<file path="config.mk">
export PLATFORM = ihp-sg13g2
export DESIGN_NAME = servo_pulse_decoder
export DESIGN_NICKNAME = d
export VERILOG_FILES = /design/src/rtl/servo_pulse_decoder.sv
export SDC_FILE = /design/constraint.sdc
export NUM_CORES = 1
export LEC_CHECK = 0
export ABC_CLOCK_PERIOD_IN_PS = 2330
export BUFFER_PORTS_ARGS = -buffer_cell sg13g2_buf_2
export CORE_ASPECT_RATIO = 1.2
export CORE_MARGIN = 20
export CORE_UTILIZATION = 61
export CTS_CLUSTER_SIZE = 7
export DETAILED_ROUTE_END_ITERATION = 6
export PLACE_DENSITY = 0.91
export SETUP_SLACK_MARGIN = 0.2
export SYNTH_ARGS = -nofsm -noshare
export SYNTH_HDL_FRONTEND = slang
export SYNTH_SLANG_ARGS = --single-unit
export TNS_END_PERCENT = 30
</file>
<file path="constraint.sdc">
create_clock -name clk -period 2.33 [get_ports clk]
set_clock_uncertainty 0.1 [all_clocks]
set_input_delay 0.3495 -clock clk [delete_from_list [all_inputs] [get_ports clk]]
set_output_delay 0.3495 -clock clk [all_outputs]
set_load 0.005 [all_outputs]
</file>
<file path="src/rtl/servo_pulse_decoder.sv">
// servo_pulse_decoder
//   Measures the high time of an incoming RC servo pulse and recovers the
//   8-bit position byte d = min(255, round((max(W, OFFSET) - OFFSET) / STEP)).
//   Pulses outside [MIN_WIDTH, MAX_WIDTH] are rejected. A level flag reports
//   loss of signal when no rising edge has been seen for TIMEOUT cycles.
//
// Ports
//   clk           in   system clock
//   rst           in   asynchronous, active-high reset
//   RCServo_pulse in   servo pulse, asynchronous to clk
//   pos_data      out  [7:0] last decoded position, held between updates
//   pos_valid     out  one-cycle strobe when pos_data updates
//   pulse_err     out  one-cycle strobe when a measured pulse is rejected
//   signal_lost   out  no rising edge for TIMEOUT cycles; cleared by pos_valid
module servo_pulse_decoder #(
    parameter int unsigned OFFSET    = 25000,
    parameter int unsigned STEP      = 320,
    parameter int unsigned MIN_WIDTH = 20000,
    parameter int unsigned MAX_WIDTH = 120000,
    parameter int unsigned TIMEOUT   = 1600000,
    parameter int unsigned CNT_W     = 17
) (
    input  logic       clk,
    input  logic       rst,
    input  logic       RCServo_pulse,
    output logic [7:0] pos_data,
    output logic       pos_valid,
    output logic       pulse_err,
    output logic       signal_lost
);

    localparam int unsigned R_W  = CNT_W + 1;
    localparam int unsigned TO_W = $clog2(TIMEOUT + 1);

    localparam logic [R_W-1:0]   OFF_R  = R_W'(OFFSET);
    localparam logic [R_W-1:0]   STEP_R = R_W'(STEP);
    localparam logic [R_W-1:0]   HALF_R = R_W'(STEP / 2);
    localparam logic [CNT_W-1:0] MIN_W  = CNT_W'(MIN_WIDTH);
    localparam logic [CNT_W-1:0] MAX_W  = CNT_W'(MAX_WIDTH);
    localparam logic [TO_W-1:0]  TO_MAX = TO_W'(TIMEOUT);

    typedef enum logic [1:0] {
        ARM,
        WAIT_RISE,
        MEASURE,
        DIVIDE
    } state_t;

    state_t           state_q, state_d;
    logic             sync1_q, sync2_q, sdel_q;
    logic [CNT_W-1:0] wcnt_q, wcnt_d;
    logic [TO_W-1:0]  tocnt_q, tocnt_d;
    logic [R_W-1:0]   rem_q, rem_d;
    logic [7:0]       quo_q, quo_d;
    logic [7:0]       data_q, data_d;
    logic             valid_q, valid_d;
    logic             err_q, err_d;
    logic             lost_q, lost_d;

    logic rise, fall, range_ok, div_step;

    assign rise     = sync2_q & ~sdel_q;
    assign fall     = ~sync2_q & sdel_q;
    assign range_ok = (wcnt_q >= MIN_W) && (wcnt_q <= MAX_W);
    assign div_step = (rem_q >= STEP_R) && (quo_q != 8'hFF);

    // Synchronizer and delay flop reset to "high": a pulse already high when
    // reset releases then never shows a rise, so ARM waits for a real low.
    always_ff @(posedge clk or posedge rst) begin
        if (rst) begin
            sync1_q <= 1'b1;
            sync2_q <= 1'b1;
            sdel_q  <= 1'b1;
        end else begin
            sync1_q <= RCServo_pulse;
            sync2_q <= sync1_q;
            sdel_q  <= sync2_q;
        end
    end

    // Width counter loads 1 on rise so that the rise cycle itself is counted
    // and the value seen at fall is the full high-cycle count.
    always_comb begin
        wcnt_d = wcnt_q;
        if (rise)
            wcnt_d = CNT_W'(1);
        else if (sync2_q && (wcnt_q != '1))
            wcnt_d = wcnt_q + CNT_W'(1);

        tocnt_d = tocnt_q;
        if (rise)
            tocnt_d = '0;
        else if (tocnt_q != TO_MAX)
            tocnt_d = tocnt_q + TO_W'(1);
    end

    // State register
    always_ff @(posedge clk or posedge rst) begin
        if (rst)
            state_q <= ARM;
        else
            state_q <= state_d;
    end

    // Next-state logic
    always_comb begin
        state_d = state_q;
        unique case (state_q)
            ARM:       if (!sync2_q) state_d = WAIT_RISE;
            WAIT_RISE: if (rise)     state_d = MEASURE;
            MEASURE:   if (fall)     state_d = range_ok ? DIVIDE : WAIT_RISE;
            DIVIDE:    if (!div_step) state_d = WAIT_RISE;
            default:   state_d = ARM;
        endcase
    end

    // Output / datapath next values
    always_comb begin
        rem_d   = rem_q;
        quo_d   = quo_q;
        data_d  = data_q;
        valid_d = 1'b0;
        err_d   = 1'b0;
        unique case (state_q)
            MEASURE: begin
                if (fall) begin
                    if (!range_ok) begin
                        err_d = 1'b1;
                    end else begin
                        quo_d = '0;
                        if ({1'b0, wcnt_q} <= OFF_R)
                            rem_d = HALF_R;
                        else
                            rem_d = {1'b0, wcnt_q} - OFF_R + HALF_R;
                    end
                end
            end
            DIVIDE: begin
                if (div_step) begin
                    rem_d = rem_q - STEP_R;
                    quo_d = quo_q + 8'd1;
                end else begin
                    data_d  = quo_q;
                    valid_d = 1'b1;
                end
            end
            default: ;
        endcase

        // A successful decode clears loss-of-signal; rejected pulses do not.
        lost_d = lost_q;
        if (valid_d)
            lost_d = 1'b0;
        else if (tocnt_d == TO_MAX)
            lost_d = 1'b1;
    end

    always_ff @(posedge clk or posedge rst) begin
        if (rst) begin
            wcnt_q  <= '0;
            tocnt_q <= '0;
            rem_q   <= '0;
            quo_q   <= '0;
            data_q  <= '0;
            valid_q <= 1'b0;
            err_q   <= 1'b0;
            lost_q  <= 1'b0;
        end else begin
            wcnt_q  <= wcnt_d;
            tocnt_q <= tocnt_d;
            rem_q   <= rem_d;
            quo_q   <= quo_d;
            data_q  <= data_d;
            valid_q <= valid_d;
            err_q   <= err_d;
            lost_q  <= lost_d;
        end
    end

    assign pos_data    = data_q;
    assign pos_valid   = valid_q;
    assign pulse_err   = err_q;
    assign signal_lost = lost_q;

endmodule

</file>
Word level (Yosys, flattened, before mapping)
Index checks and enable logic that the tools add are counted.

storage, ports and cells
  bits in registers = 80
  bits in latches = 0
  bits in writable memories = 0
  bits in read-only memories = 0
  input port bits = 3
  output and inout port bits = 11
  logic and storage cells = 76
  memories = 0

cells by class
  add/sub/neg operators = 6
  multipliers = 0
  divide/modulo/power cells = 0
  order comparisons = 4
  eq/ne operators = 13
  shift-type cells = 0
  multiplexer cells = 26
  bitwise logic cells = 5
  reduce and logical (&&, ||, !) cells = 10

operators with widths
  operator                                                                  number
  18-bit two-way mux                                                        4
  21-bit two-way mux                                                        2
  18-bit one-hot mux with 2 select lines                                    1
  17-bit two-way mux                                                        2
  8-bit two-way mux                                                         3
  21-bit by 1-bit adder with 21-bit output (second input constant)          1
  21-bit equality test (second input constant)                              1
  21-bit inequality test (second input constant)                            1
  18-bit by 8-bit adder with 18-bit output (second input constant)          1
  18-bit by 9-bit >= comparator with 1-bit output (second input constant)   1
  17-bit by 15-bit subtractor with 18-bit output (second input constant)    1
  18-bit by 9-bit subtractor with 18-bit output (second input constant)     1
  17-bit by 1-bit adder with 17-bit output (second input constant)          1
  17-bit by 15-bit >= comparator with 1-bit output (second input constant)  1
  17-bit by 15-bit <= comparator with 1-bit output (second input constant)  1
  17-bit <= comparator (second input constant)                              1
  17-bit inequality test (second input constant)                            1
  8-bit one-hot mux with 2 select lines                                     1
  2-bit inequality test (second input constant)                             6
  2-bit two-way mux                                                         5
  8-bit by 1-bit adder with 8-bit output (second input constant)            1
  8-bit inequality test (second input constant)                             1
  2-bit one-hot mux with 4 select lines                                     1
  4-bit AND reduction                                                       2
  other kinds (9)                                                           23

Logic depth before layout (Yosys ltp)
Gate-level depths: netlist (run 1).

  depth after elaboration = 6
  mapped depth = 11
  gate-level depth less buffers = 7

Least setup slack after synthesis (run 1)
No wires, ideal clock.

  path type = register -> register
  start point = register rem_q[6]
  end point = register rem_q[13]
  setup time = 119 ps
  data arrival time = 1247 ps
  data required time = 2111 ps
  slack = 864 ps
  stages on the path, launching flop included = 11
  buffers on the path = 4
  clock period less this slack = 1466 ps
  cell sequence = dfrbpq_1 o21ai_1 buf_1 and3_1 buf_8 a221oi_1 buf_4 a221oi_1 buf_8 or4_2 nand3_1

on the way
  word-level cells in the longest chain between the ends = 4
  elaborated cells on any way between the ends = 7
  those cells by class = add/sub: 1; order compare: 1; eq/ne: 1; mux: 2; reduce/logical: 2

ends and longest elaborated chain
  what                                             RTL line  source
  start: declaration                               53        logic [R_W-1:0] rem_q, rem_d;
  start signal: assignment                         171       rem_q <= rem_d;
  18-bit by 9-bit >= comparator with 1-bit output  65        assign div_step = (rem_q >= STEP_R) && (quo_q != 8'hFF);
  1-bit logical AND                                65
  2-bit inequality test (no source line)           n/a
  4-bit AND reduction (no source line)             n/a

Several ways; a longest one is shown, not always the timed one. The select of a mux whose other input is x is not followed.
A chain may end at the register's enable or synchronous reset.

Worst setup path after layout (run 1)
  start point = register rem_q[6]
  end point = register rem_q[16]

Same word-level chain as after synthesis.

==> flow_summary.toml, run 1 <==
[run_status]
status = "finished with violations"
violations = "fanout limit"

[cts]
htree_num_levels = 4
root_buffer = "buf_4"
cts_tree = "done"
clock-sinks = 74
clk_pin_slew_worst_paths_ps = 30
cts_buffer_depth = 2
insertion_delay_ps = 330
cts_setup_buffers = 0
cts-buffers-inserted = 17

[worst_setup_path]
arrival_ps = 1990
required_ps = 2430
cp_common_cell = "o21ai_1"
ff2ff_path_depth = 8
path_buf_inv = 2
cpPeakStageDelay_ps = 280
critPathLaunchType = "flip-flop"
slowest_stage = "and3_1"
critPathMaxFanout = 8
criticalPathCategory = "reg2reg"
end_kind = "flip-flop"
worstPathCellList = "o21ai_1 > and3_1 > a221oi_1 > a221oi_1 > buf_2 > buf_1 > o21ai_1 > o21ai_1"
cp_top_family = "compound AO/OA/AOI/OAI gates"
path_depth = 8

[drt]
wl_metal2_mm = 6.547
metal3WireLength_mm = 4.427
dr.first_iter.drc_count = 239
wire_per_inst_um = 23.72
first_pass_iters = 4
drtAntennaViolNets = 0
vias = 3345
drc = 0
dr_wl_metal4_um = 696
wirelength_mm = 11.67
drt-vias-per-instance = 6.799

[global_route]
grt_start_max_net_pins = 17
overflow = 0
track_usage_pct = 7.336
grt_pass1_vias = 3195
antenna_found_initial = 0
grt_pass1_wl_mm = 19.31

[flow_run]
max_cap_violations = 0

[final_layout]
nets = 491
area_growth_pct = 4.725
final_util_pct = 66.73
drive_above_1_share_pct = 8.537
antenna_cells = 0

[floorplan]
coreArea_um2 = 11810
core.rowCount = 31
io_pins = 14
nWellTaps = 0
start_util_pct = 63.72
dieArea_um2 = 22860
die_y_um = 161.7
die_w_um = 141.4

[sta]
rsz0062_at_grt = "no"
tightest_slew_ps = 379.4
final-setup-viol-count = 0
setup_tns_ps = 0
finalHoldViolCount = 0
drv_slew = 0
fanout_violations = 1
period_share_pct = 81.17
holdWs_ps = 95.37
min_period_ps = 1891
slew_headroom_pct = 84.87
max_freq_ghz = 0.5287

[power]
power_mw = 2.961
p_leak_nw = 292.4
ir_drop_uv = 7882
power_density_nw_per_um2 = 375.6

[hold_path]
hp-class = "reg2reg"
holdPathStages = 0

[yosys]
syn_area_um2 = 7526
syn_avg_cell_area_um2 = 16.33
yosysWarningCount = 1
ys_seq_area_share_pct = 48.17
netlist.area_leader.share_pct = 48.17
synth_cell_types = 37
ys_ff_latch = 74
yosys.area.top_type = "dfrbpq_1"
synth_cells = 461
yosys_most_used_dff = "dfrbpq_1"
syn_nets = 464
yosys-top-cells-area = "dfrbpq_1 (48%), nor2_1 (5.3%), o21ai_1 (4.7%)"
yosysMostFrequentCell = "dfrbpq_1"
synth_common_cells = "dfrbpq_1 (74), nor2_1 (55), o21ai_1 (39)"

[place]
io_buffers = 13
gp_congestion = 0.4596
dpl.hpwl_mm = 8.527
==> through the flow <==
| step | cell area, um2 | instances | setup slack (ps) |
|---|---|---|---|
| after global placement | 7441 | 468 | 665.8 |
| after CTS | 7865 | 491 | 464.7 |
| final | 7882 | 492 | 438.7 |
| after floorplan | 7526 | 461 | 384.8 |
| after detailed placement | 7441 | 468 | 531.9 |
| after global routing | 7882 | 492 | 298.1 |
==> registers in the layout (all words and copies together) (netlist names) <==
name and flops:
sdel_q 1, sync1_q 1, sync2_q 1, rem_q 12
wcnt_q 17, pulse_err 1, signal_lost 1, tocnt_q 21
state_q 2, pos_data 8, pos_valid 1, quo_q 8
==> worst register-to-register path: stages, from the launching register on <==
cell and delay [ps]:
dfrbpq_1 220, o21ai_1 260, and3_1 280, a221oi_1 130
a221oi_1 280, buf_2 230, buf_1 120, o21ai_1 90
o21ai_1 50
==> path summary, 6_finish.rpt <==
kind                                           start                     to  slack [ps]
worst max-delay path            rem_q[6]$_DFFE_PP0P_  rem_q[16]$_DFFE_PP0P_         440
worst min-delay path               sync1_q$_DFF_PP1_      sync2_q$_DFF_PP1_         100
worst max register to register  rem_q[6]$_DFFE_PP0P_  rem_q[16]$_DFFE_PP0P_         440
worst min register to register     sync1_q$_DFF_PP1_      sync2_q$_DFF_PP1_         100
max in group asynchronous                        rst  tocnt_q[15]$_DFF_PP0_        1340
min in group asynchronous                        rst   tocnt_q[4]$_DFF_PP0_         190
==> power by group <==
group          switching, mW  total (mW)  internal, mW
clock                  0.333       0.858         0.524
sequential            0.0513        1.86          1.81
combinational          0.140       0.246         0.107
==> cell families (layout without fill, tap and decap cells) <==
kind of cell | count (synthesis) | in the layout | share of synthesized area, %
AOI/OAI and AO/OA | 79 | 79 | 10.75
xor gates and xnor gates | 41 | 41 | 7.908
buffers and inverters | 62 | 93 | 7.546
DFF | 74 | 74 | 48.17
muxes | 9 | 9 | 2.194
and+or+nand+nor | 196 | 196 | 23.43
==> cells in the final DEF (no fill, tap or decap), drive strengths merged <==
master / count
xnor2: 24
dfrbpq: 74
nor4: 8
nand3: 19
a21oi: 19
nand2: 29
nand4: 11
or3: 3
dlygate4sd3: 1
a21o: 6
nor2: 55
xor2: 17
a22oi: 6
and4: 2
and2: 13
inv: 31
nor2b: 9
mux2: 9
nor3: 23
buf: 61
or4: 5
or2: 5
o21ai: 39
and3: 4
nand2b: 9
a221oi: 9
nand3b: 1
==> what timing repair did <==
item | 4_1_cts | 5_1_grt
endpoints found under the hold margin | 0 | 1
hold buffers | 0 | 1
resized for setup | 0 | 0
==> layout make-up <==
type / instances / area [um2]
repair buffers: 45 / 362.9
multi-input cells: 325 / 3333
clock buffers: 17 / 391.9
flip-flops and latches: 74 / 3625
fillers: 540 / 3930
clock inverters: 6 / 32.66
inverters: 25 / 136.1
==> routing by layer <==
metal   share of wire (%)  up-vias  global-route usage (%)
Metal5                  0        -                       0
Metal4                6.0        0                       0
Metal3                 38      128                   9.653
Metal2                 56     1529                   21.08
Metal1                  -     1688                       -
Power figures use the tool's default switching activity.
==> inputs of run 2 (changes only) <==
--- a/config.mk
+++ b/config.mk
@@ -5,14 +5,15 @@
 export SDC_FILE = /design/constraint.sdc
 export NUM_CORES = 1
 export LEC_CHECK = 0
-export ABC_CLOCK_PERIOD_IN_PS = 2330
+export ABC_AREA = 1
+export ABC_CLOCK_PERIOD_IN_PS = 1850
 export BUFFER_PORTS_ARGS = -buffer_cell sg13g2_buf_2
 export CORE_ASPECT_RATIO = 1.2
 export CORE_MARGIN = 20
-export CORE_UTILIZATION = 61
+export CORE_UTILIZATION = 60
 export CTS_CLUSTER_SIZE = 7
 export DETAILED_ROUTE_END_ITERATION = 6
-export PLACE_DENSITY = 0.91
+export PLACE_DENSITY = 0.9
 export SETUP_SLACK_MARGIN = 0.2
 export SYNTH_ARGS = -nofsm -noshare
 export SYNTH_HDL_FRONTEND = slang
==> constraint.sdc (replaced) <==
create_clock -name clk -period 1.85 [get_ports clk]
set_clock_uncertainty 0.1 [all_clocks]
set_input_delay 0.2775 -clock clk [delete_from_list [all_inputs] [get_ports clk]]
set_output_delay 0.2775 -clock clk [all_outputs]
set_load 0.005 [all_outputs]
==> run 2 against run 1 <==
  * Via count rose by 30%
  * Global-route usage rose by 2.1 points
  * Critical endpoint is now quo_q[2]$_DFFE_PP0P_
  * Die area fell by 5.0%
  * Cell count rose by 27%
  * Combinational power rose by 43%
  * The run ends with fanout limit, setup timing unresolved
  * Critical path type unchanged
  * Synthesized cell count rose by 1.7%
  * First-iteration DRC count rose by 68%
  * Sequential power rose by 23%
==> flow_summary.toml, run 2 <==
[floorplan]
io_pins = 14
die_w_um = 137.9
dieArea_um2 = 21730
core.rowCount = 30
coreArea_um2 = 11050
die_y_um = 157.5
start_util_pct = 62.50
nWellTaps = 0

[yosys]
synth_common_cells = "inv_1 (76), nor2_1 (75), dfrbpq_1 (74)"
syn_area_um2 = 6906
synth_cell_types = 27
yosys-top-cells-area = "dfrbpq_1 (52%), nor2_1 (7.9%), inv_1 (6.0%)"
yosysWarningCount = 1
netlist.area_leader.share_pct = 52.50
yosys_most_used_dff = "dfrbpq_1"
syn_nets = 472
syn_avg_cell_area_um2 = 14.72
yosysMostFrequentCell = "inv_1"
ys_ff_latch = 74
ys_seq_area_share_pct = 52.50
yosys.area.top_type = "dfrbpq_1"
synth_cells = 469

[sta]
slew_headroom_pct = 88.06
final.setup.worst_slack_ps = -336.3
fanout_violations = 1
holdWs_ps = 90.17
period_share_pct = 118.2
setup_tns_ps = -5661
finalHoldViolCount = 0
drv_slew = 0
final-setup-viol-count = 32
tightest_slew_ps = 299.4
min_period_ps = 2186
max_freq_ghz = 0.4574
rsz0062_at_grt = "yes"

[cts]
cts_buffer_depth = 2
clk_pin_slew_worst_paths_ps = 40
insertion_delay_ps = 340
cts_tree = "done"
cts-buffers-inserted = 17
clock-sinks = 74
htree_num_levels = 4
root_buffer = "buf_4"

[worst_setup_path]
rr_startpoint = "rem_q[7]$_DFFE_PP0P_"
required_ps = 1940
criticalPathCategory = "reg2reg"
critPathLaunchType = "flip-flop"
arrival_ps = 2270
end_kind = "flip-flop"
critPathMaxFanout = 8
startpoint = "rem_q[7]$_DFFE_PP0P_"

[drt]
drc = 0
drt-vias-per-instance = 6.947
vias = 4349
dr.first_iter.drc_count = 402
wire_per_inst_um = 28.01
wirelength_mm = 17.54
first_pass_iters = 4
drtAntennaViolNets = 0

[final_layout]
final_common_cell = "buf_1"
largest_reg_flops = 21
antenna_cells = 0
layout_common_cells = "buf_1 (96), inv_1 (74), dfrbpq_1 (69), nor2_1 (60), nand2_1 (39)"
drive_above_1_share_pct = 19.49
area_growth_pct = 28.72
largest-register = "tocnt_q"
fin_cells = 626
design_area_um2 = 8889
nets = 625
final_util_pct = 80.44
top_regs = "tocnt_q x21, wcnt_q x17, rem_q x12"

[global_route]
grt_pass1_wl_mm = 22.82
overflow = 0
track_usage_pct = 9.458
grt_start_max_net_pins = 17
antenna_found_initial = 0
grt_pass1_vias = 3645

[power]
power_mw = 3.748
ir_drop_uv = 5650
power_density_nw_per_um2 = 421.7
p_leak_nw = 219.9

[run_status]
violations = "fanout limit, setup timing"
status = "finished with violations"

[place]
gp_congestion = 0.5041
dpl.hpwl_mm = 8.415
io_buffers = 13
placedInstanceArea_um2 = 7238
pre_cts_ws_ps = -100.4
dp_cells = 513

[flow_run]
max_cap_violations = 0

[hold_path]
hp-class = "in2async"
## run 2: cell types whose count changed after synthesis, moves of 8 or more
| cell | delta |
|---|---|
| nand2_1 | +16 |
| a21oi_1 | +10 |
| buf_1 | -14 |
| a221oi_1 | -8 |
| nor2b_1 | -8 |
| xor2_1 | -16 |
| xnor2_1 | -14 |
| mux2_1 | -8 |
| inv_1 | +51 |
| nor3_1 | +18 |
| nor2_1 | +20 |
## run 2: worst paths after layout
path                            slack [ps]  depth (start not counted)               endpoint
worst min-delay path                    90                          2    pos_valid$_DFF_PP0_
worst min register to register         100                          0      sync2_q$_DFF_PP1_
min in group clk                       100                          0      sync2_q$_DFF_PP1_
max in group asynchronous              990                          4  wcnt_q[5]$_DFFE_PP0P_
worst max-delay path                  -340                         19   quo_q[2]$_DFFE_PP0P_
worst max register to register        -340                         19   quo_q[2]$_DFFE_PP0P_
## run 2: per-layer routing
metal | wire length (um) | GRT usage [%] | share of wire (%)
Metal3 | 5828 | 10.74 | 33
Metal5 | 17 | 0 | 0.097
Metal4 | 3323 | 1.292 | 19
Metal2 | 8366 | 28.69 | 48
## run 2: repair_timing
action                                 4_1_cts  5_1_grt
pin swaps                                   10        9
hold buffers                                 1        0
setup buffers                               78       11
gates cloned                                 0        0
resized for setup                           29       71
setup endpoints to repair                   43       58
endpoints found under the hold margin        1        0
## run 2: cells by family after synthesis
| family | after synthesis | share of synthesized area (%) |
|---|---|---|
| and+or+nand+nor | 222 | 27.51 |
| buffers and inverters | 87 | 7.357 |
| AOI/OAI and AO/OA | 75 | 10.32 |
| DFF | 74 | 52.50 |
| xor gates and xnor gates | 11 | 2.312 |
## run 2: where the power goes
part	total (mW)	switching [mW]	internal [mW]
sequential	2.28	0.0323	2.25
clock	1.11	0.450	0.662
combinational	0.351	0.242	0.109
## run 2: area by class of cell
type	instances	area, um2
flip-flops and latches	74	3634
multi-input cells	308	2925
fillers	350	2161
repair buffers	143	1455
inverters	78	450.0
clock buffers	17	391.9
clock inverters	6	32.66
## run 2: worst max-delay path, cell delays in order, from the launching register on
cell and delay (ps):
dfrbpq_2 190, inv_4 30, nand2_2 50, nand2_2 40, nand2b_2 80, nor2_2 90, nand2_2 90, nor2_2 100
nand2b_2 90, nor2_2 100, nand2b_1 140, nor2_2 90, nand2_1 70, o21ai_1 80, nor2_2 90, inv_2 50
nand2_2 190, buf_8 140, buf_16 80, o21ai_1 140
==> inputs of run 3 (changes only) <==
--- a/config.mk
+++ b/config.mk
@@ -6,7 +6,7 @@
 export NUM_CORES = 1
 export LEC_CHECK = 0
 export ABC_AREA = 1
-export ABC_CLOCK_PERIOD_IN_PS = 1850
+export ABC_CLOCK_PERIOD_IN_PS = 2500
 export BUFFER_PORTS_ARGS = -buffer_cell sg13g2_buf_2
 export CORE_ASPECT_RATIO = 1.2
 export CORE_MARGIN = 20
==> constraint.sdc (replaced) <==
create_clock -name clk -period 2.5 [get_ports clk]
set_clock_uncertainty 0.1 [all_clocks]
set_input_delay 0.375 -clock clk [delete_from_list [all_inputs] [get_ports clk]]
set_output_delay 0.375 -clock clk [all_outputs]
set_load 0.005 [all_outputs]
==> run 3 against run 2 <==
  * The run ends with fanout limit unresolved
  * Clock-buffer cell count unchanged
  * Critical path depth up 1
  * Worst setup slack better by 640 ps
  * Die area unchanged
  * Clock power down 28%
  * Core utilization down 11 points
  * Combinational power down 40%
  * Largest cell class unchanged
  * Highest routed layer is now Metal4
==> flow_summary.toml, run 3 (synthesized netlist as in run 2, its figures left out) <==
[worst_setup_path]
required_ps = 2610
ff2ff_path_depth = 20
criticalPathCategory = "reg2reg"
critPathLaunchType = "flip-flop"
arrival_ps = 2310
end_kind = "flip-flop"
critPathMaxFanout = 8

[sta]
slew_headroom_pct = 90.46
fanout_violations = 1
drv_slew = 0
min_period_ps = 2201
rsz0062_at_grt = "yes"
max_freq_ghz = 0.4544
final-setup-viol-count = 0
tightest_slew_ps = 239.3
period_share_pct = 88.02
setup_tns_ps = 0
finalHoldViolCount = 0
holdWs_ps = 58.25

[global_route]
track_usage_pct = 6.919
overflow = 0
grt_pass1_wl_mm = 17.18
grt_start_max_net_pins = 17
antenna_found_initial = 0
grt_pass1_vias = 3040

[drt]
wl_metal2_mm = 6.084
top_layer = "Metal4"
metal3WireLength_mm = 3.986
drtAntennaViolNets = 0
drc = 0
drt-vias-per-instance = 6.156
dr_wl_metal4_um = 498
vias = 3275
first_pass_iters = 4
wire_per_inst_um = 19.86
dr.first_iter.drc_count = 308
wirelength_mm = 10.57

[final_layout]
drive_above_1_share_pct = 8.459
layout_common_cells = "inv_1 (82), nor2_1 (74), dfrbpq_1 (74), nand2_1 (44), nor3_1 (39)"
nets = 531
antenna_cells = 0
fin_cells = 532
area_growth_pct = 10.56
final_common_cell = "inv_1"
top_regs = "tocnt_q x21, wcnt_q x17, rem_q x12"
largest-register = "tocnt_q"
largest_reg_flops = 21

[flow_run]
max_cap_violations = 0

[hold_path]
holdPathStages = 2
hp-class = "in2reg"

[cts]
cts-buffers-inserted = 17
htree_num_levels = 4
insertion_delay_ps = 340
postCtsHoldBufs = 0
cts_tree = "done"
clk_pin_slew_worst_paths_ps = 30
root_buffer = "buf_4"
cts_buffer_depth = 2
clock-sinks = 74

[floorplan]
nWellTaps = 0
die_w_um = 137.9
core.rowCount = 30
io_pins = 14
start_util_pct = 62.50
coreArea_um2 = 11050
dieArea_um2 = 21730
die_y_um = 157.5

[power]
power_density_nw_per_um2 = 352.4
p_leak_nw = 260.4
combPwrFrac_pct = 7.8
internal_power_mw = 2.220
clkPwrFrac_pct = 29.5
ir_drop_uv = 2738
p_switching_mw = 0.4698
pwr-share-seq_pct = 62.7
sw_frac_of_total_pct = 17.46

[run_status]
violations = "fanout limit"
status = "finished with violations"

[place]
gp_congestion = 0.4994
dp_cells = 501
dpl.hpwl_mm = 7.898
io_buffers = 13
-- run 3: metal layers --
metal	GRT usage, %	vias to the layer above
Metal1	-	1723
Metal2	19.98	1447
Metal3	9.089	105
Metal4	0.2450	0
Metal5	0	-
-- run 3: final timing paths --
path / start / endpoint / slack (ps)
min in group asynchronous: rst / quo_q[6]$_DFFE_PP0P_ / 370
max in group asynchronous: rst / rem_q[8]$_DFFE_PP0P_ / 1360
setup reg to reg: rem_q[6]$_DFFE_PP0P_ / rem_q[8]$_DFFE_PP0P_ / 300
hold / removal: RCServo_pulse / sync1_q$_DFF_PP1_ / 60
setup / recovery: rem_q[6]$_DFFE_PP0P_ / rem_q[8]$_DFFE_PP0P_ / 300
hold reg to reg: sync1_q$_DFF_PP1_ / sync2_q$_DFF_PP1_ / 100
-- run 3: critical path, cell delays in order (launching register included) --
cell and delay, ps:
dfrbpq_1 190, inv_1 60, nand2_2 80, nand2_2 60
nand2b_2 70, nor2_2 80, nand2_2 70, nor2_1 90
nand2b_1 130, nor2_2 110, nand2b_1 110, nor2_1 90
nand2_1 60, o21ai_1 60, nor2_1 110, inv_2 100
nand2_2 80, buf_1 150, buf_2 150, nor2_1 80
a21oi_1 50
-- run 3: power groups by stage --
| stage | clock network, mW | registers [mW] | logic [mW] |
|---|---|---|---|
| final | 0.794 | 1.69 | 0.210 |
| after global placement | 0 | 1.70 | 0.198 |
| after global routing | 0.856 | 1.69 | 0.235 |
| after floorplan | 0 | 1.70 | 0.149 |
| after CTS | 0.808 | 1.69 | 0.208 |
| after detailed placement | 0 | 1.70 | 0.206 |
-- run 3: stage by stage --
stage                     setup WS [ps]  power [mW]  utilization, %  cell area (um2)
after floorplan                   529.3       1.849               -             6906
after global placement            471.9       1.897           64.68             7147
after detailed placement          349.9       1.908           64.68             7147
after CTS                         301.0       2.702           68.52             7571
after global routing              139.9       2.780           69.10             7635
final                             299.4       2.690           69.10             7635
-- run 3: what timing repair did --
action / in CTS / in global routing
setup buffers: 0 / 8
gates resized for setup: 0 / 2
setup endpoints to repair: 0 / 10
-- run 3: final cells by class --
| class | instances | area [um2] |
|---|---|---|
| fill | 493 | 3415 |
| inverter | 78 | 428.2 |
| clock buffer | 17 | 391.9 |
| sequential | 74 | 3625 |
| clock inverter | 6 | 32.66 |
| multi-input combinational | 308 | 2776 |
| timing repair buffer | 49 | 381.0 |
